--- config.mk ---
export PLATFORM = ihp-sg13g2
export DESIGN_NAME = pattern_frame_sequencer_flat
export DESIGN_NICKNAME = d
export VERILOG_FILES = /design/src/rtl/pattern_frame_sequencer_if.sv /design/src/rtl/pattern_frame_sequencer.sv /design/src/flat_wrapper.sv
export SDC_FILE = /design/constraint.sdc
export NUM_CORES = 1
export LEC_CHECK = 0
export ABC_CLOCK_PERIOD_IN_PS = 1450
export BUFFER_PORTS_ARGS = -buffer_cell sg13g2_buf_2
export CORE_ASPECT_RATIO = 0.5
export CORE_MARGIN = 20
export CORE_UTILIZATION = 45
export CTS_CLUSTER_DIAMETER = 150
export DETAILED_ROUTE_END_ITERATION = 16
export HOLD_SLACK_MARGIN = 0.02
export PLACE_DENSITY_LB_ADDON = 0.25
export SLEW_MARGIN = 25
export SYNTH_ARGS = -nofsm -noshare
export SYNTH_HDL_FRONTEND = slang
export SYNTH_SLANG_ARGS = --single-unit
--- constraint.sdc ---
create_clock -name clk -period 1.45 [get_ports clk]
set_input_delay 0.29 -clock clk [delete_from_list [all_inputs] [get_ports clk]]
set_output_delay 0.29 -clock clk [all_outputs]
set_load 0.005 [all_outputs]
--- src/rtl/pattern_frame_sequencer_if.sv ---
// Host-side sync/mode inputs and per-pixel control outputs of the pattern frame sequencer.
interface pattern_frame_sequencer_if #(
  parameter int COL_W = 8,
  parameter int ROW_W = 8
);
  logic             f_sync;
  logic [2:0]       Mode;
  logic [1:0]       X;
  logic             pix_valid;
  logic [COL_W-1:0] col;
  logic [ROW_W-1:0] row;
  logic             newLine;
  logic             endLine;
  logic             endFrame;
  logic [1:0]       ValSel;
  logic [1:0]       Xmode;
  logic             cb_bit;
  logic [7:0]       ramp_val;
  logic             busy;
  logic [7:0]       frame_cnt;
  logic             overrun;

  modport master (
    output f_sync, Mode, X,
    input  pix_valid, col, row, newLine, endLine, endFrame,
           ValSel, Xmode, cb_bit, ramp_val, busy, frame_cnt, overrun
  );

  modport slave (
    input  f_sync, Mode, X,
    output pix_valid, col, row, newLine, endLine, endFrame,
           ValSel, Xmode, cb_bit, ramp_val, busy, frame_cnt, overrun
  );
endinterface

--- src/rtl/pattern_frame_sequencer.sv ---
// Frame/line raster sequencer: starts a frame on f_sync, walks active pixels and
// horizontal blanking, and produces per-pixel control for the pattern datapath.
module pattern_frame_sequencer #(
  parameter int H_ACTIVE = 8,
  parameter int V_ACTIVE = 4,
  parameter int H_BLANK  = 2,
  parameter int COL_W    = 8,
  parameter int ROW_W    = 8
) (
  input logic clk,
  input logic rst,
  pattern_frame_sequencer_if.slave bus
);

  typedef enum logic [1:0] {ST_IDLE, ST_ACTIVE, ST_HBLANK} state_t;

  localparam int BLK_W = (H_BLANK > 1) ? $clog2(H_BLANK) : 1;
  localparam logic [COL_W-1:0] COL_LAST = COL_W'(H_ACTIVE - 1);
  localparam logic [ROW_W-1:0] ROW_LAST = ROW_W'(V_ACTIVE - 1);
  localparam logic [BLK_W-1:0] BLK_LAST = BLK_W'(H_BLANK - 1);

  state_t           state_q, state_d;
  logic [COL_W-1:0] col_q, col_d;
  logic [ROW_W-1:0] row_q, row_d;
  logic [7:0]       ramp_q, ramp_d;
  logic [2:0]       mode_q, mode_d;
  logic [1:0]       x_q, x_d;
  logic [BLK_W-1:0] blk_q, blk_d;
  logic [7:0]       frame_cnt_q, frame_cnt_d;
  logic             overrun_q, overrun_d;

  logic start_frame;
  logic line_last;
  logic last_row;
  logic blank_done;

  assign start_frame = (state_q == ST_IDLE) && bus.f_sync && (bus.Mode != 3'b000);
  assign line_last   = (col_q == COL_LAST);
  assign last_row    = (row_q == ROW_LAST);
  assign blank_done  = (blk_q == BLK_LAST);

  // State and datapath registers; reset clears everything including the latched mode.
  always_ff @(posedge clk or posedge rst) begin
    if (rst) begin
      state_q     <= ST_IDLE;
      col_q       <= '0;
      row_q       <= '0;
      ramp_q      <= '0;
      mode_q      <= '0;
      x_q         <= '0;
      blk_q       <= '0;
      frame_cnt_q <= '0;
      overrun_q   <= 1'b0;
    end else begin
      state_q     <= state_d;
      col_q       <= col_d;
      row_q       <= row_d;
      ramp_q      <= ramp_d;
      mode_q      <= mode_d;
      x_q         <= x_d;
      blk_q       <= blk_d;
      frame_cnt_q <= frame_cnt_d;
      overrun_q   <= overrun_d;
    end
  end

  // Raster state transitions: idle -> active line -> blanking -> next line or idle.
  always_comb begin
    state_d = state_q;
    case (state_q)
      ST_IDLE:   if (start_frame) state_d = ST_ACTIVE;
      ST_ACTIVE: if (line_last) state_d = ST_HBLANK;
      ST_HBLANK: if (blank_done) state_d = last_row ? ST_IDLE : ST_ACTIVE;
      default:   state_d = ST_IDLE;
    endcase
  end

  // Counters, ramp accumulator, mode latch, frame counter and sticky overrun flag.
  always_comb begin
    col_d       = col_q;
    row_d       = row_q;
    ramp_d      = ramp_q;
    mode_d      = mode_q;
    x_d         = x_q;
    blk_d       = blk_q;
    frame_cnt_d = frame_cnt_q;
    overrun_d   = overrun_q;
    if ((state_q != ST_IDLE) && bus.f_sync) overrun_d = 1'b1;
    case (state_q)
      ST_IDLE: begin
        if (start_frame) begin
          mode_d = bus.Mode;
          x_d    = bus.X;
          col_d  = '0;
          row_d  = '0;
          ramp_d = '0;
          blk_d  = '0;
        end
      end
      ST_ACTIVE: begin
        blk_d = '0;
        if (!line_last) col_d = col_q + 1'b1;
        if (mode_q == 3'b111) ramp_d = ramp_q + {6'd0, x_q} + 8'd1;
        if (line_last && last_row) frame_cnt_d = frame_cnt_q + 8'd1;
      end
      ST_HBLANK: begin
        if (blank_done) begin
          blk_d = '0;
          col_d = '0;
          if (last_row) begin
            row_d  = '0;
            ramp_d = '0;
          end else begin
            row_d = row_q + 1'b1;
          end
        end else begin
          blk_d = blk_q + 1'b1;
        end
      end
      default: ;
    endcase
  end

  // Per-pixel control outputs decoded from the current state and latched mode.
  always_comb begin
    bus.pix_valid = (state_q == ST_ACTIVE);
    bus.busy      = (state_q != ST_IDLE);
    bus.col       = col_q;
    bus.row       = row_q;
    bus.newLine   = (state_q == ST_ACTIVE) && (col_q == '0);
    bus.endLine   = (state_q == ST_ACTIVE) && line_last;
    bus.endFrame  = (state_q == ST_ACTIVE) && line_last && last_row;
    bus.Xmode     = x_q;
    bus.ramp_val  = ramp_q;
    bus.frame_cnt = frame_cnt_q;
    bus.overrun   = overrun_q;
    bus.ValSel    = 2'b00;
    bus.cb_bit    = 1'b0;
    case (mode_q)
      3'b010:                         bus.ValSel = 2'b01;
      3'b011, 3'b100, 3'b101, 3'b110: bus.ValSel = 2'b10;
      3'b111:                         bus.ValSel = 2'b11;
      default:                        bus.ValSel = 2'b00;
    endcase
    case (mode_q)
      3'b011:  bus.cb_bit = ~(col_q[0] ^ row_q[0]);
      3'b100:  bus.cb_bit = col_q[0] ^ row_q[0];
      3'b101:  bus.cb_bit = ~(col_q[1] ^ row_q[1]);
      3'b110:  bus.cb_bit = col_q[1] ^ row_q[1];
      default: bus.cb_bit = 1'b0;
    endcase
  end

endmodule
--- src/flat_wrapper.sv ---
// flat-port wrapper written by rule: the top's interface ports become plain ports
module pattern_frame_sequencer_flat 
#(
  parameter int H_ACTIVE = 8,
  parameter int V_ACTIVE = 4,
  parameter int H_BLANK  = 2,
  parameter int COL_W    = 8,
  parameter int ROW_W    = 8
)
  (clk, rst, bus_f_sync, bus_Mode, bus_X, bus_pix_valid, bus_col, bus_row, bus_newLine, bus_endLine, bus_endFrame, bus_ValSel, bus_Xmode, bus_cb_bit, bus_ramp_val, bus_busy, bus_frame_cnt, bus_overrun);
  pattern_frame_sequencer_if #(.COL_W(COL_W), .ROW_W(ROW_W)) bus_i ();
  input logic clk;
  input logic rst;
  input wire logic [$bits(bus_i.f_sync)-1:0] bus_f_sync;
  input wire logic [$bits(bus_i.Mode)-1:0] bus_Mode;
  input wire logic [$bits(bus_i.X)-1:0] bus_X;
  output wire logic [$bits(bus_i.pix_valid)-1:0] bus_pix_valid;
  output wire logic [$bits(bus_i.col)-1:0] bus_col;
  output wire logic [$bits(bus_i.row)-1:0] bus_row;
  output wire logic [$bits(bus_i.newLine)-1:0] bus_newLine;
  output wire logic [$bits(bus_i.endLine)-1:0] bus_endLine;
  output wire logic [$bits(bus_i.endFrame)-1:0] bus_endFrame;
  output wire logic [$bits(bus_i.ValSel)-1:0] bus_ValSel;
  output wire logic [$bits(bus_i.Xmode)-1:0] bus_Xmode;
  output wire logic [$bits(bus_i.cb_bit)-1:0] bus_cb_bit;
  output wire logic [$bits(bus_i.ramp_val)-1:0] bus_ramp_val;
  output wire logic [$bits(bus_i.busy)-1:0] bus_busy;
  output wire logic [$bits(bus_i.frame_cnt)-1:0] bus_frame_cnt;
  output wire logic [$bits(bus_i.overrun)-1:0] bus_overrun;
  assign bus_i.f_sync = bus_f_sync;
  assign bus_i.Mode = bus_Mode;
  assign bus_i.X = bus_X;
  assign bus_pix_valid = bus_i.pix_valid;
  assign bus_col = bus_i.col;
  assign bus_row = bus_i.row;
  assign bus_newLine = bus_i.newLine;
  assign bus_endLine = bus_i.endLine;
  assign bus_endFrame = bus_i.endFrame;
  assign bus_ValSel = bus_i.ValSel;
  assign bus_Xmode = bus_i.Xmode;
  assign bus_cb_bit = bus_i.cb_bit;
  assign bus_ramp_val = bus_i.ramp_val;
  assign bus_busy = bus_i.busy;
  assign bus_frame_cnt = bus_i.frame_cnt;
  assign bus_overrun = bus_i.overrun;
  pattern_frame_sequencer #(.H_ACTIVE(H_ACTIVE), .V_ACTIVE(V_ACTIVE), .H_BLANK(H_BLANK), .COL_W(COL_W), .ROW_W(ROW_W)) u_core (.clk(clk), .rst(rst), .bus(bus_i));
endmodule
* Word-level counts from Yosys, hierarchy flattened *
Cells that the tools add are included.

storage, ports and cells
  bits in registers = 41
  word-level logic and storage cells = 77
  input bits = 8

operators by class
  eq/ne operators = 16
  bitwise logic cells = 4
  add/sub/neg operators = 6
  multiplexer cells = 21
  reduce and logical (&&, ||, !) cells = 21

operators by type and width
  cell                 count
  $mux 8               8
  $pmux 8 s3           2
  $add 8x1->8 const B  4
  $pmux 8 s2           1
  $eq 3x3->1 const B   4
  $pmux 2 s3           2
  $ne 2x1->1 const B   5
  $add 8x2->8          1
  $eq 8x2->1 const B   1
  $eq 8x3->1 const B   1
  $logic_not 8->1      1
  $logic_and 1x1->1    7
  $eq 3x2->1 const B   2
  $mux 2               3
  $reduce_and 2->1     3
  $reduce_and 3->1     2
  $reduce_bool 3->1    2
  $reduce_and 5->1     1
  $pmux 1 s4           1
  $reduce_and 4->1     1
  $reduce_bool 2->1    2
  $reduce_or 4->1      1
  $mux 1               3
  $pmux 1 s3           1
  other kinds (7)      9

* Depth between registers and ports, before layout *
Gate-level depths: netlist of the first run.

  depth after elaboration = 5
  mapped depth = 7
  depth with buffers taken out = 6

* Worst setup path before layout of the first run *
No wires, ideal clock.

  path kind = reg2reg
  from = register u_core.col_q[0] (netlist: u_core.bus.col[0])
  to = register u_core.frame_cnt_q[7] (netlist: u_core.bus.frame_cnt[7])
  path buffers = 1
  stages on the path, launching flop included = 7
  clock period less this slack = 1.302 ns
  setup slack = 0.148 ns
  arrival = 1.179 ns
  setup time = 0.122 ns
  cells stage by stage = dfrbpq_1 > and3_1 > buf_8 > nand4_1 > nor4_2 > nand3_1 > xnor2_1

between the ends
  longest elaborated chain between the ends = 3

ends and longest elaborated chain
  element                     RTL line                        RTL
  start: declaration          pattern_frame_sequencer.sv:23   logic [COL_W-1:0] col_q, col_d;
  start signal: assignment    pattern_frame_sequencer.sv:56   col_q <= col_d;
  $eq 8x3->1                  pattern_frame_sequencer.sv:38   assign line_last = (col_q == COL_LAST);
  $logic_and 1x1->1           pattern_frame_sequencer.sv:104  if (line_last && last_row) frame_cnt_d = frame_cnt_q + 8'd1;
  $reduce_and 2->1 (no line)  n/a
  end signal: assignment      pattern_frame_sequencer.sv:62   frame_cnt_q <= frame_cnt_d;
  end: declaration            pattern_frame_sequencer.sv:29   logic [7:0] frame_cnt_q, frame_cnt_d;

No other way between the ends.
A chain may end at the register's enable or synchronous reset.

* Worst setup path after layout of the first run *
  from = register u_core.col_q[0] (netlist: u_core.bus.col[0])
  to = output port bus_cb_bit

between the ends
  longest elaborated chain between the ends = 3

ends and longest elaborated chain
  element           RTL line                                                        RTL
  $xor 1x1->1 (*)   pattern_frame_sequencer.sv:146, pattern_frame_sequencer.sv:147
  $not 1->1         pattern_frame_sequencer.sv:146                                  3'b011: bus.cb_bit = ~(col_q[0] ^ row_q[0]);
  $pmux 1 s4 (*)    pattern_frame_sequencer.sv:145                                  case (mode_q)
  end: declaration  flat_wrapper.sv:25                                              output wire logic [$bits(bus_i.cb_bit)-1:0] bus_cb_bit;

Mark *: on every way between the ends. The rest lies on a longest branch, timed or not.

==> reports/summary.json, run 1 <==
{
  "final_net_count": 336,
  "grt_first_pass_wirelength_mm": 13.0,
  "die_w_um": 173,
  "detailed_place.area_um2": 4600,
  "first_global_vias": 2076,
  "p_total_w": 0.00198,
  "final.setup_skew_ps": 6.09,
  "placement_rows": 16,
  "grt_start_max_net_pins": 9,
  "max_fanout_on_critical_path": 4,
  "initial_antenna_violation_count": 0,
  "syn_nets": 248,
  "numCtsBuffers": 9,
  "ant_nets": 0,
  "final_cell_count_no_fill": 333,
  "core_um2": 8010,
  "yosysWarningCount": 1,
  "hold_viol_final": 0,
  "power.leakage_nw": 223,
  "worst_skew_late_latency_ps": 230,
  "max_fanout_violation_count": 0,
  "tritoncts_num_sinks": 41,
  "cap_viol_max_count": 0,
  "largest_stage_delay_on_the_critical_path_ps": 200,
  "final_core_utilization_pct": 60.6,
  "cts.reportedPaths.clkPinSlew_ps": 50,
  "synthesis_stage_register_bit_count": 41,
  "power_per_cell_area_nw_per_um2": 408,
  "drive_above_1_share_pct": 23.7,
  "finalInstanceArea_um2": 4850,
  "dieArea_um2": 18400,
  "detailedPlace.worstSlack_ps": 109,
  "hold_wc_startpoint": "bus_X[1]",
  "max-clock-path-buffers": 2,
  "n_tap_cell": 0,
  "worstPathRequired_ps": 1160,
  "finalWorstSetupSlack_ps": 58.5,
  "report.final.setup_viol": 0,
  "worst-setup-path-type": "flip-flop to primary output",
  "final_critical_period_ps": 1390,
  "root_buffer": "sg13g2_buf_4",
  "worstReg2RegStart": "u_core.state_q[0]",
  "fin_crit_sh_pct": 96.0,
  "detail_route.drc_violations": 0,
  "layout-area-overhead-vs-synth_pct": 21.8,
  "hp-class": "primary input to flip-flop",
  "rsz0062_at_grt": "yes",
  "globalplace.congestion": 0.505,
  "critPathCaptureType": "primary output",
  "initial_utilization_pct": 49.7,
  "totalWireLength_mm": 8.25,
  "first_pass_iters": 4,
  "timing.critical_path.max_delay_family": "flip-flops",
  "final_antenna_diode_count": 0,
  "floorplan.die.height_um": 107,
  "drt-initial-drc-count": 102,
  "tightest_slew_ps": 288,
  "vdd.ir_drop.worst_uv": 10900,
  "synth_cell_type_count": 30,
  "worst_setup_path_start_kind": "flip-flop",
  "cp_num_buf_inv": 2,
  "synthesized_cell_area_um2": 3980,
  "vias_after_detailed_routing": 2014,
  "io-pin-count": 51,
  "critical_path_startpoint": "u_core.bus.col[0]",
  "run_status": "finished, final reports clean",
  "fmax_mhz": 719,
  "placed_cells_incl_taps": 311,
  "synth_area_per_cell_um2": 16.6,
  "critical-path-slowest-cell": "sg13g2_dfrbpq_2",
  "avgViaCountPerCell": 6.05,
  "critical_path_arrival_ps": 1100,
  "max-slew-margin-rel_pct": 88.5,
  "overall_global_routing_usage_pct": 6.22,
  "post_synth_inst_count": 240,
  "portbufs": 50,
  "wl_per_cell_um": 24.8,
  "slew_violations": 0,
  "gr-total-overflow": 0,
  "htreeDepth": 3,
  "detailedPlacementHpwl_mm": 6.38,
  "synth_seq_area_share_pct": 50.4,
  "cts_tree": "done",
  "hold_buffers": 0,
  "cp_cell_instances": "buf_8 -> xor2_1 -> nor2_1 -> nor3_1 -> a21oi_1 -> o21ai_1 -> buf_2"
}
==> per-layer routing <==
metal   GRT usage, %  wire length, µm  part of all wire [%]
Metal4             0              241                   2.9
Metal5             0                0                     0
Metal3          9.97             3670                    44
Metal2          15.8             4350                    53
==> report_power, final <==
group                      switching, W   total, W  internal (W)
registers      0.0000000000000000000479    0.00144       0.00144
logic                         0.0000192  0.0000311     0.0000118
clock network                  0.000263   0.000506      0.000242
total                          0.000283    0.00198       0.00170
==> registers in the layout (all words and copies together) (netlist names), 2 cells and up <==
| name | flops |
|---|---|
| u_core.mode_q | 3 |
| u_core.state_q | 2 |
| u_core.bus.Xmode | 2 |
| u_core.bus.col | 8 |
| u_core.bus.row | 8 |
| u_core.bus.frame_cnt | 8 |
| u_core.bus.ramp_val | 8 |
==> worst min-delay path, cell delays in order <==
cell and delay [ps]:
sg13g2_buf_2 60, sg13g2_nand2_1 30, sg13g2_o21ai_1 40
==> through the flow <==
stage / setup TNS [ps] / hold WS (ps)
finish: 0 / 225
global route: -124 / 209
CTS: 0 / 211
detailed placement: 0 / 277
global placement: 0 / 271
floorplan: 0 / 268
==> cells in the final DEF, fill, tap and decap left out <==
cell and count:
sg13g2_nand2_1 22, sg13g2_inv_1 24, sg13g2_and4_1 1, sg13g2_nand3_1 21, sg13g2_mux2_1 2, sg13g2_inv_2 1, sg13g2_nor3_2 2, sg13g2_a22oi_1 4
sg13g2_buf_8 2, sg13g2_dfrbpq_2 5, sg13g2_a221oi_1 2, sg13g2_or3_1 7, sg13g2_xor2_1 8, sg13g2_buf_1 26, sg13g2_dfrbpq_1 36, sg13g2_buf_4 10
sg13g2_or4_1 4, sg13g2_and3_1 4, sg13g2_o21ai_1 23, sg13g2_buf_2 54, sg13g2_nand4_1 6, sg13g2_nor2_1 19, sg13g2_a21oi_1 13, sg13g2_a21o_1 2
sg13g2_nor4_1 2, sg13g2_nor3_1 5, sg13g2_and2_1 6, sg13g2_xnor2_1 12, sg13g2_nand2b_1 2, sg13g2_nand2b_2 1, sg13g2_nand3b_1 2, sg13g2_nor2b_1 1
sg13g2_nor4_2 4
==> synthesized netlist by cell type <==
master	number	area, µm²
sg13g2_dfrbpq_1	41	2010
sg13g2_o21ai_1	23	209
sg13g2_nand2_1	22	160
sg13g2_nand3_1	21	191
sg13g2_nor2_1	19	138
sg13g2_inv_1	17	92.5
sg13g2_a21oi_1	13	118
sg13g2_xnor2_1	12	174
sg13g2_xor2_1	8	116
sg13g2_or3_1	7	88.9
sg13g2_and2_1	6	54.4
sg13g2_nand4_1	6	65.3
sg13g2_buf_1	5	36.3
sg13g2_nor3_1	5	45.4
sg13g2_a22oi_1	4	43.4
sg13g2_and3_1	4	50.8
sg13g2_or4_1	4	58.1
sg13g2_nor4_1	3	32.7
sg13g2_nor4_2	3	65.3
sg13g2_a21o_1	2	25.4
sg13g2_a221oi_1	2	29.0
sg13g2_mux2_1	2	36.3
sg13g2_nand2b_1	2	18.1
sg13g2_nand3b_1	2	25.4
sg13g2_nor3_2	2	32.7
sg13g2_and4_1	1	14.5
sg13g2_buf_8	1	23.6
sg13g2_inv_2	1	7.26
sg13g2_nand2b_2	1	14.5
sg13g2_nor2b_1	1	9.07
==> path summary, 6_finish.rpt <==
check | endpoint | slack [ps] | cells after the start
worst max-delay path | bus_cb_bit | 60 | 7
worst min-delay path | u_core.bus.Xmode[1] | 220 | 3
worst max register to register | u_core.bus.row[7] | 120 | 6
worst min register to register | u_core.bus.frame_cnt[7] | 280 | 1
max in group asynchronous | u_core.bus.col[4] | 700 | 4
min in group asynchronous | u_core.bus.Xmode[1] | 450 | 2
==> area by class of cell <==
cell class / instances / area [µm²]
clock buffers: 9 / 131
inverters: 18 / 99.8
flip-flops and latches: 41 / 2020
fillers: 437 / 3160
multi-input cells: 175 / 1830
clock inverters: 7 / 38.1
repair buffers: 83 / 740
==> cells by family after synthesis <==
family	Yosys count	synth area share, %
AND/OR/NAND/NOR	109	26.7
AO/OA/AOI/OAI	44	10.7
flip-flops	41	50.4
buffers and inverters	24	4.01
XOR/XNOR	20	7.29
multiplexers	2	0.911
==> timing repair <==
action,4_1_cts,5_1_grt
gates resized for setup,2,9
endpoints found under the setup margin,3,4
setup buffers,2,4
pin swaps,3,7
Power figures use the tool's default switching activity.
==> inputs of run 2 (changes only) <==
--- a/config.mk
+++ b/config.mk
@@ -13,7 +13,7 @@
 export CTS_CLUSTER_DIAMETER = 150
 export DETAILED_ROUTE_END_ITERATION = 16
 export HOLD_SLACK_MARGIN = 0.02
-export PLACE_DENSITY_LB_ADDON = 0.25
+export PLACE_DENSITY = 0.69
 export SLEW_MARGIN = 25
 export SYNTH_ARGS = -nofsm -noshare
 export SYNTH_HDL_FRONTEND = slang
==> run 2 against run 1 <==
Compared with the run above: cell area down 1.1%; total power decreased by 0.54%; largest cell class unchanged; non-clock buffer count shrank 1; die area unchanged; routed wire length down 2.1%; final cell count shrank 0.30%; maximum frequency grew 2.6%; highest routed layer unchanged; largest power group unchanged; sequential power about the same; core utilization shrank 0.68 points.
==> reports/summary.json, run 2 (synthesized netlist as in run 1, its figures left out) <==
{
  "dieArea": {"value": 18400, "unit": "µm²", "change": "unchanged"},
  "timing.critical_path.max_delay_family": "simple AND/OR/NAND/NOR gates",
  "finalInstanceArea": {"value": 4800, "unit": "µm²", "change": "-1.1%"},
  "final_core_utilization": {"value": 59.9, "unit": "%", "change": "-0.68 points"},
  "htreeDepth": {"value": 3, "change": "unchanged"},
  "max_fanout_on_critical_path": {"value": 8, "change": "+4"},
  "hold_buffers": {"value": 0, "change": "unchanged"},
  "layout.cells.most_common": "sg13g2_buf_2",
  "first_pass_iters": {"value": 4, "change": "unchanged"},
  "hp-class": "primary input to flip-flop",
  "critical_path_arrival": {"value": 1070, "unit": "ps", "change": "-30 ps"},
  "run_status": "finished, final reports clean",
  "root_buffer": "sg13g2_buf_4",
  "slew_violations": {"value": 0, "change": "unchanged"},
  "drive_above_1_share": {"value": 22.3, "unit": "%", "change": "-1.4 points"},
  "cts_tree": "done",
  "netSwitchingFraction": {"value": 14.0, "unit": "%", "change": "-0.29 points"},
  "io-pin-count": {"value": 51, "change": "unchanged"},
  "cp_common_cell": "sg13g2_buf_2",
  "fin_crit_sh": {"value": 93.5, "unit": "%", "change": "-2.5 points"},
  "worst_setup_path_start_kind": "flip-flop",
  "numCtsBuffers": {"value": 9, "change": "unchanged"},
  "layout-area-overhead-vs-synth_pct": 20.5,
  "final_antenna_diode_count": {"value": 0, "change": "unchanged"},
  "power_per_cell_area": {"value": 410, "unit": "nW/µm²", "change": "+0.59%"},
  "fmax": {"value": 738, "unit": "MHz", "change": "+2.6%"},
  "detail_route.drc_violations": {"value": 0, "change": "unchanged"},
  "tritoncts_num_sinks": {"value": 41, "change": "unchanged"},
  "globalplace.congestion": {"value": 0.512, "change": "+1.4%"},
  "combinationalPowerShare": {"value": 1.4, "unit": "%", "change": "-0.2 points"},
  "final_net_count": {"value": 335, "change": "-0.30%"},
  "critical-path-slowest-cell": "sg13g2_dfrbpq_2",
  "p_clk_share": {"value": 25.4, "unit": "%", "change": "-0.2 points"},
  "ant_nets": {"value": 0, "change": "unchanged"},
  "floorplan.die.height": {"value": 107, "unit": "µm", "change": "unchanged"},
  "final-seq-area": {"value": 2010, "unit": "µm²", "change": "-0.18%"},
  "max-slew-margin-rel": {"value": 87.8, "unit": "%", "change": "-0.74 points"},
  "totalWireLength": {"value": 8.08, "unit": "mm", "change": "-2.1%"},
  "initial_antenna_violation_count": {"value": 0, "change": "unchanged"},
  "critPathCaptureType": "primary output",
  "report.final.setup_viol": {"value": 0, "change": "unchanged"},
  "worst-setup-path-type": "flip-flop to primary output",
  "avgViaCountPerCell": {"value": 5.88, "change": "-2.8%"},
  "die_w": {"value": 173, "unit": "µm", "change": "unchanged"},
  "tightest_slew": {"value": 306, "unit": "ps", "change": "+18.6 ps"},
  "p_total": {"value": 0.00197, "unit": "W", "change": "-0.54%"},
  "max-clock-path-buffers": {"value": 2, "change": "unchanged"},
  "internal_power": {"value": 0.00169, "unit": "W", "change": "-0.21%"},
  "final.fill_count": {"value": 448, "change": "+2.5%"},
  "final.setup_skew": {"value": 3.08, "unit": "ps", "change": "-3.02 ps"},
  "cap_viol_max_count": {"value": 0, "change": "unchanged"},
  "max_fanout_violation_count": {"value": 0, "change": "unchanged"},
  "detailedPlacementHpwl": {"value": 6.35, "unit": "mm", "change": "-0.44%"},
  "largest_stage_delay_on_the_critical_path": {"value": 220, "unit": "ps", "change": "+20 ps"},
  "wl_per_cell": {"value": 24.3, "unit": "µm", "change": "-1.8%"},
  "drt-initial-drc-count": {"value": 187, "change": "+83%"},
  "power.leakage": {"value": 221, "unit": "nW", "change": "-0.81%"},
  "cp_num_buf_inv": {"value": 3, "change": "+1"},
  "cts.reportedPaths.clkPinSlew": {"value": 40, "unit": "ps", "change": "about the same"},
  "most_frequent_cells_in_the_layout": "sg13g2_buf_2 (54), sg13g2_dfrbpq_1 (38), sg13g2_buf_1 (27), sg13g2_inv_1 (24), sg13g2_o21ai_1 (23)",
  "grt_start_max_net_pins": {"value": 9, "change": "unchanged"},
  "final_critical_period": {"value": 1360, "unit": "ps", "change": "-35.6 ps"},
  "vias_after_detailed_routing": {"value": 1952, "change": "-3.1%"},
  "grt_first_pass_wirelength": {"value": 12.9, "unit": "mm", "change": "-0.45%"},
  "placement_rows": {"value": 16, "change": "unchanged"},
  "gr-total-overflow": {"value": 0, "change": "unchanged"},
  "portbufs": {"value": 50, "change": "unchanged"},
  "multi_input_comb_area": {"value": 1810, "unit": "µm²", "change": "-0.60%"},
  "cp_cell_instances": "nand2b_2 -> inv_2 -> buf_2 -> nand2b_1 -> nor4_1 -> buf_2",
  "vdd.ir_drop.worst": {"value": 6380, "unit": "µV", "change": "-42%"},
  "detailed_place.area": {"value": 4570, "unit": "µm²", "change": "-0.55%"},
  "hold_viol_final": {"value": 0, "change": "unchanged"},
  "initial_utilization": {"value": 49.7, "unit": "%", "change": "unchanged"},
  "worstPathRequired": {"value": 1160, "unit": "ps", "change": "about the same"},
  "n_tap_cell": {"value": 0, "change": "unchanged"},
  "first_global_vias": {"value": 2042, "change": "-1.6%"},
  "worst_skew_late_latency": {"value": 220, "unit": "ps", "change": "about the same"},
  "seqPwrFrac": {"value": 73.2, "unit": "%", "change": "+0.3 points"},
  "total_switching_power": {"value": 0.000276, "unit": "W", "change": "-2.5%"},
  "overall_global_routing_usage": {"value": 6.18, "unit": "%", "change": "-0.043 points"},
  "core": {"value": 8010, "unit": "µm²", "change": "unchanged"}
}
-- run 2: tightest hold or removal path, delay by kind of cell --
| family | cells | cell delay (ps) |
|---|---|---|
| buffers and inverters | 1 | 60 |
| AOI/OAI and AO/OA | 1 | 30 |
| and+or+nand+nor | 1 | 30 |
-- run 2: path summary, 6_finish.rpt --
| kind | start | end | slack (ps) | cells past startpoint |
|---|---|---|---|---|
| min | bus_X[1] | u_core.bus.Xmode[1] | 220 | 3 |
| max | u_core.state_q[1] | bus_newLine | 90 | 6 |
| max in group asynchronous | rst | u_core.bus.frame_cnt[1] | 740 | 4 |
| min in group asynchronous | rst | u_core.bus.Xmode[0] | 360 | 2 |
| min reg2reg | u_core.bus.frame_cnt[7] | u_core.bus.frame_cnt[7] | 290 | 1 |
| max reg2reg | u_core.bus.col[2] | u_core.bus.col[5] | 100 | 7 |
-- run 2: final cells by class --
cell class / instances / area share [%]
clock buffer: 9 / 2.72
clock inverter: 7 / 0.794
inverter: 18 / 2.08
multi-input combinational: 175 / 37.8
sequential: 41 / 42.0
timing repair buffer: 82 / 14.6
-- run 2: what timing repair did --
item | CTS | global route
setup buffers | 2 | 4
pin swaps | 2 | 4
endpoints found under the setup margin | 2 | 1
resized for setup | 4 | 2
-- run 2: routing by layer --
| layer | wire (µm) | global-route usage [%] | vias to the layer above | share of wire [%] |
|---|---|---|---|---|
| Metal5 | 0 | 0 | - | 0 |
| Metal4 | 94 | 0 | 0 | 1.2 |
| Metal3 | 3650 | 9.97 | 20 | 45 |
| Metal2 | 4340 | 15.6 | 876 | 54 |
| Metal1 | - | - | 1056 | - |
-- run 2: power by group through the flow --
stage / registers [W] / logic, W / clock network [W]
after floorplan: 0.00146 / 0.0000111 / 0
after global placement: 0.00146 / 0.0000280 / 0
after detailed placement: 0.00146 / 0.0000285 / 0
after CTS: 0.00144 / 0.0000286 / 0.000517
after global routing: 0.00144 / 0.0000317 / 0.000568
final: 0.00144 / 0.0000282 / 0.000499
-- run 2: through the flow --
stage	cells	setup WS [ps]	TNS [ps]	hold slack, ps
6_report	332	94.1	0	221
5_1_grt	332	-13.7	-13.7	188
4_1_cts	328	4.73	0	208
3_5_place_dp	310	122	0	280
3_3_place_gp	310	152	0	271
2_1_floorplan	240	148	0	268
==> inputs of run 3 (changes only) <==
--- a/config.mk
+++ b/config.mk
@@ -5,9 +5,9 @@
 export SDC_FILE = /design/constraint.sdc
 export NUM_CORES = 1
 export LEC_CHECK = 0
-export ABC_CLOCK_PERIOD_IN_PS = 1450
+export ABC_CLOCK_PERIOD_IN_PS = 1300
 export BUFFER_PORTS_ARGS = -buffer_cell sg13g2_buf_2
-export CORE_ASPECT_RATIO = 0.5
+export CORE_ASPECT_RATIO = 0.9
 export CORE_MARGIN = 20
 export CORE_UTILIZATION = 45
 export CTS_CLUSTER_DIAMETER = 150
==> constraint.sdc (replaced) <==
create_clock -name clk -period 1.3 [get_ports clk]
set_input_delay 0.26 -clock clk [delete_from_list [all_inputs] [get_ports clk]]
set_output_delay 0.26 -clock clk [all_outputs]
set_load 0.005 [all_outputs]
==> run 3 against run 2 <==
Compared with the run above: the run now ends with setup timing unresolved; final cell count up 4.8%; combinational power up 8.9%; sequential power up 12%; register-to-register slack worse by 90 ps; largest power group unchanged; largest cell class unchanged; sequential cell count unchanged; critical endpoint is now bus_endFrame; sequential share of layout area down 1.7 points; routed wire length up 2.1%; via count up 2.8%.
==> reports/summary.json, run 3 (synthesized netlist as in run 1, its figures left out) <==
{
  "floorplan.die.height": {"value": 129, "unit": "µm", "change": "+21%"},
  "core": {"value": 8220, "unit": "µm²", "change": "+2.6%"},
  "numCtsBuffers": {"value": 9, "change": "unchanged"},
  "p_total": {"value": 0.00220, "unit": "W", "change": "+12%"},
  "n_tap_cell": {"value": 0, "change": "unchanged"},
  "layout-area-overhead-vs-synth_pct": 25.6,
  "gr-total-overflow": {"value": 0, "change": "unchanged"},
  "final_core_utilization": {"value": 60.8, "unit": "%", "change": "+0.96 points"},
  "wl_per_cell": {"value": 23.7, "unit": "µm", "change": "-2.6%"},
  "cap_viol_max_count": {"value": 0, "change": "unchanged"},
  "cts.reportedPaths.clkPinSlew": {"value": 50, "unit": "ps", "change": "about the same"},
  "avgViaCountPerCell": {"value": 5.77, "change": "-1.9%"},
  "layout.cells.most_common": "sg13g2_buf_2",
  "largest_stage_delay_on_the_critical_path": {"value": 220, "unit": "ps", "change": "about the same"},
  "worst-setup-path-type": "flip-flop to primary output",
  "ant_nets": {"value": 0, "change": "unchanged"},
  "first_pass_iters": {"value": 4, "change": "unchanged"},
  "drt-initial-drc-count": {"value": 77, "change": "-59%"},
  "detailedPlacementHpwl": {"value": 6.43, "unit": "mm", "change": "+1.2%"},
  "first_global_vias": {"value": 2029, "change": "-0.64%"},
  "final_antenna_diode_count": {"value": 0, "change": "unchanged"},
  "drive_above_1_share": {"value": 25.0, "unit": "%", "change": "+2.7 points"},
  "critical-path-slowest-cell": "sg13g2_dfrbpq_1",
  "metal4_wirelength": {"value": 148, "unit": "µm", "change": "+57%"},
  "overall_global_routing_usage": {"value": 6.52, "unit": "%", "change": "+0.34 points"},
  "most_frequent_cells_in_the_layout": "sg13g2_buf_2 (57), sg13g2_buf_1 (37), sg13g2_dfrbpq_1 (37), sg13g2_inv_1 (24), sg13g2_o21ai_1 (23)",
  "max_fanout_violation_count": {"value": 0, "change": "unchanged"},
  "vdd.ir_drop.worst": {"value": 7790, "unit": "µV", "change": "+22%"},
  "grt_start_max_net_pins": {"value": 9, "change": "unchanged"},
  "globalplace.congestion": {"value": 0.492, "change": "-3.8%"},
  "placement_rows": {"value": 22, "change": "+6"},
  "initial_utilization": {"value": 48.4, "unit": "%", "change": "-1.3 points"},
  "tightest_slew": {"value": 295, "unit": "ps", "change": "-11.5 ps"},
  "critPathCaptureType": "primary output",
  "max-slew-margin-rel": {"value": 88.2, "unit": "%", "change": "+0.46 points"},
  "finalWorstSetupSlack": {"value": -27.4, "unit": "ps", "change": "-122 ps"},
  "report.final.setup_viol": {"value": 3, "change": "+3"},
  "worstPathRequired": {"value": 1040, "unit": "ps", "change": "-120 ps"},
  "power.leakage": {"value": 226, "unit": "nW", "change": "+2.1%"},
  "wl_metal3": {"value": 3.79, "unit": "mm", "change": "+3.9%"},
  "initial_antenna_violation_count": {"value": 0, "change": "unchanged"},
  "final.setup_skew": {"value": 5.08, "unit": "ps", "change": "+2.00 ps"},
  "wl_metal2": {"value": 4.30, "unit": "mm", "change": "-0.81%"},
  "worst_setup_path_start_kind": "flip-flop",
  "grt_first_pass_wirelength": {"value": 12.9, "unit": "mm", "change": "+0.17%"},
  "io-pin-count": {"value": 51, "change": "unchanged"},
  "cts_tree": "done",
  "final_net_count": {"value": 351, "change": "+4.8%"},
  "max_fanout_on_critical_path": {"value": 4, "change": "-4"},
  "slew_violations": {"value": 0, "change": "unchanged"},
  "die_w": {"value": 139, "unit": "µm", "change": "-20%"},
  "cp_common_cell": "sg13g2_buf_2",
  "dieArea": {"value": 18000, "unit": "µm²", "change": "-2.4%"},
  "fin_crit_sh_pct": 102,
  "run_status": "complete, but fails checks",
  "vias_after_detailed_routing": {"value": 2007, "change": "+2.8%"},
  "totalWireLength": {"value": 8.25, "unit": "mm", "change": "+2.1%"},
  "max-clock-path-buffers": {"value": 2, "change": "unchanged"},
  "hold_viol_final": {"value": 0, "change": "unchanged"},
  "root_buffer": "sg13g2_buf_4",
  "worst_skew_late_latency": {"value": 230, "unit": "ps", "change": "about the same"},
  "critical_path_arrival": {"value": 1070, "unit": "ps", "change": "about the same"},
  "failed_checks": "setup timing",
  "portbufs": {"value": 50, "change": "unchanged"},
  "htreeDepth": {"value": 3, "change": "unchanged"},
  "rsz0062_at_grt": "yes",
  "fmax_mhz": 753,
  "hp-class": "primary input to flip-flop",
  "hold_buffers": {"value": 0, "change": "unchanged"},
  "final_critical_period_ps": 1330,
  "power_per_cell_area": {"value": 441, "unit": "nW/µm²", "change": "+7.4%"},
  "tritoncts_num_sinks": {"value": 41, "change": "unchanged"},
  "detail_route.drc_violations": {"value": 0, "change": "unchanged"},
  "cp_cell_instances": "and3_1 -> nand4_1 -> buf_2 -> nor4_2 -> buf_2"
}
[run 3: cell types whose count changed in the layout (fill, tap and decap cells not counted), moves of 2 or more]
| cell | before | now |
|---|---|---|
| sg13g2_nor4_2 | 3 | 5 |
| sg13g2_buf_2 | 54 | 57 |
| sg13g2_buf_8 | 0 | 2 |
| sg13g2_nor4_1 | 3 | 1 |
| sg13g2_buf_1 | 27 | 37 |
[run 3: layer usage]
layer / vias up / global-route usage [%] / part of all wire (%)
Metal5: - / 0 / 0.048
Metal4: 2 / 0 / 1.8
Metal3: 35 / 10.9 / 46
Metal2: 883 / 15.9 / 52
Metal1: 1087 / - / -
[run 3: layout make-up]
class,count,area (µm²)
clock buffer,9,131
clock inverter,7,38.1
fill,459,3220
inverter,18,103
multi-input combinational,175,1850
sequential,41,2020
timing repair buffer,98,862
[run 3: timing repair]
| item | 4_1_cts | 5_1_grt |
|---|---|---|
| pin swaps | 5 | 11 |
| resized for setup | 8 | 14 |
| endpoints found under the setup margin | 4 | 15 |
| setup buffers | 10 | 3 |
[run 3: worst max-delay path: cells and delay by family, from the launching register on]
kind,cells,cell delay (ps)
buffers and inverters,2,230
AND/OR/NAND/NOR,3,390
flip-flops,1,220
[run 3: worst paths after layout]
path,end,slack (ps),depth (start not counted),startpoint
worst max-delay path,bus_endFrame,-30,5,u_core.bus.col[2]
min in group asynchronous,u_core.bus.frame_cnt[2],370,2,rst
worst min-delay path,u_core.bus.Xmode[0],190,3,bus_X[0]
worst min register to register,u_core.bus.frame_cnt[7],280,1,u_core.bus.frame_cnt[7]
max in group asynchronous,u_core.bus.Xmode[1],610,4,rst
worst max register to register,u_core.bus.frame_cnt[4],10,8,u_core.bus.col[2]
[run 3: stage by stage]
| step | TNS [ps] | worst slack [ps] | hold slack [ps] | cell area (µm²) | std cells |
|---|---|---|---|---|---|
| 3_5_place_dp | 0 | 49.9 | 275 | 4660 | 321 |
| 2_1_floorplan | 0 | 22.5 | 268 | 3980 | 240 |
| 5_1_grt | -730 | -129 | 191 | 5000 | 348 |
| 6_report | -43.5 | -27.4 | 191 | 5000 | 348 |
| 4_1_cts | -28.6 | -21.5 | 185 | 4920 | 346 |
| 3_3_place_gp | 0 | 65.8 | 271 | 4660 | 321 |
[run 3: where the power goes]
| group | internal [W] | total [W] | switching, W |
|---|---|---|---|
| clock | 0.000270 | 0.000566 | 0.000295 |
| sequential | 0.00161 | 0.00161 | 0.0000000000000000000388 |
| combinational | 0.00000987 | 0.0000307 | 0.0000208 |
| total | 0.00189 | 0.00220 | 0.000316 |
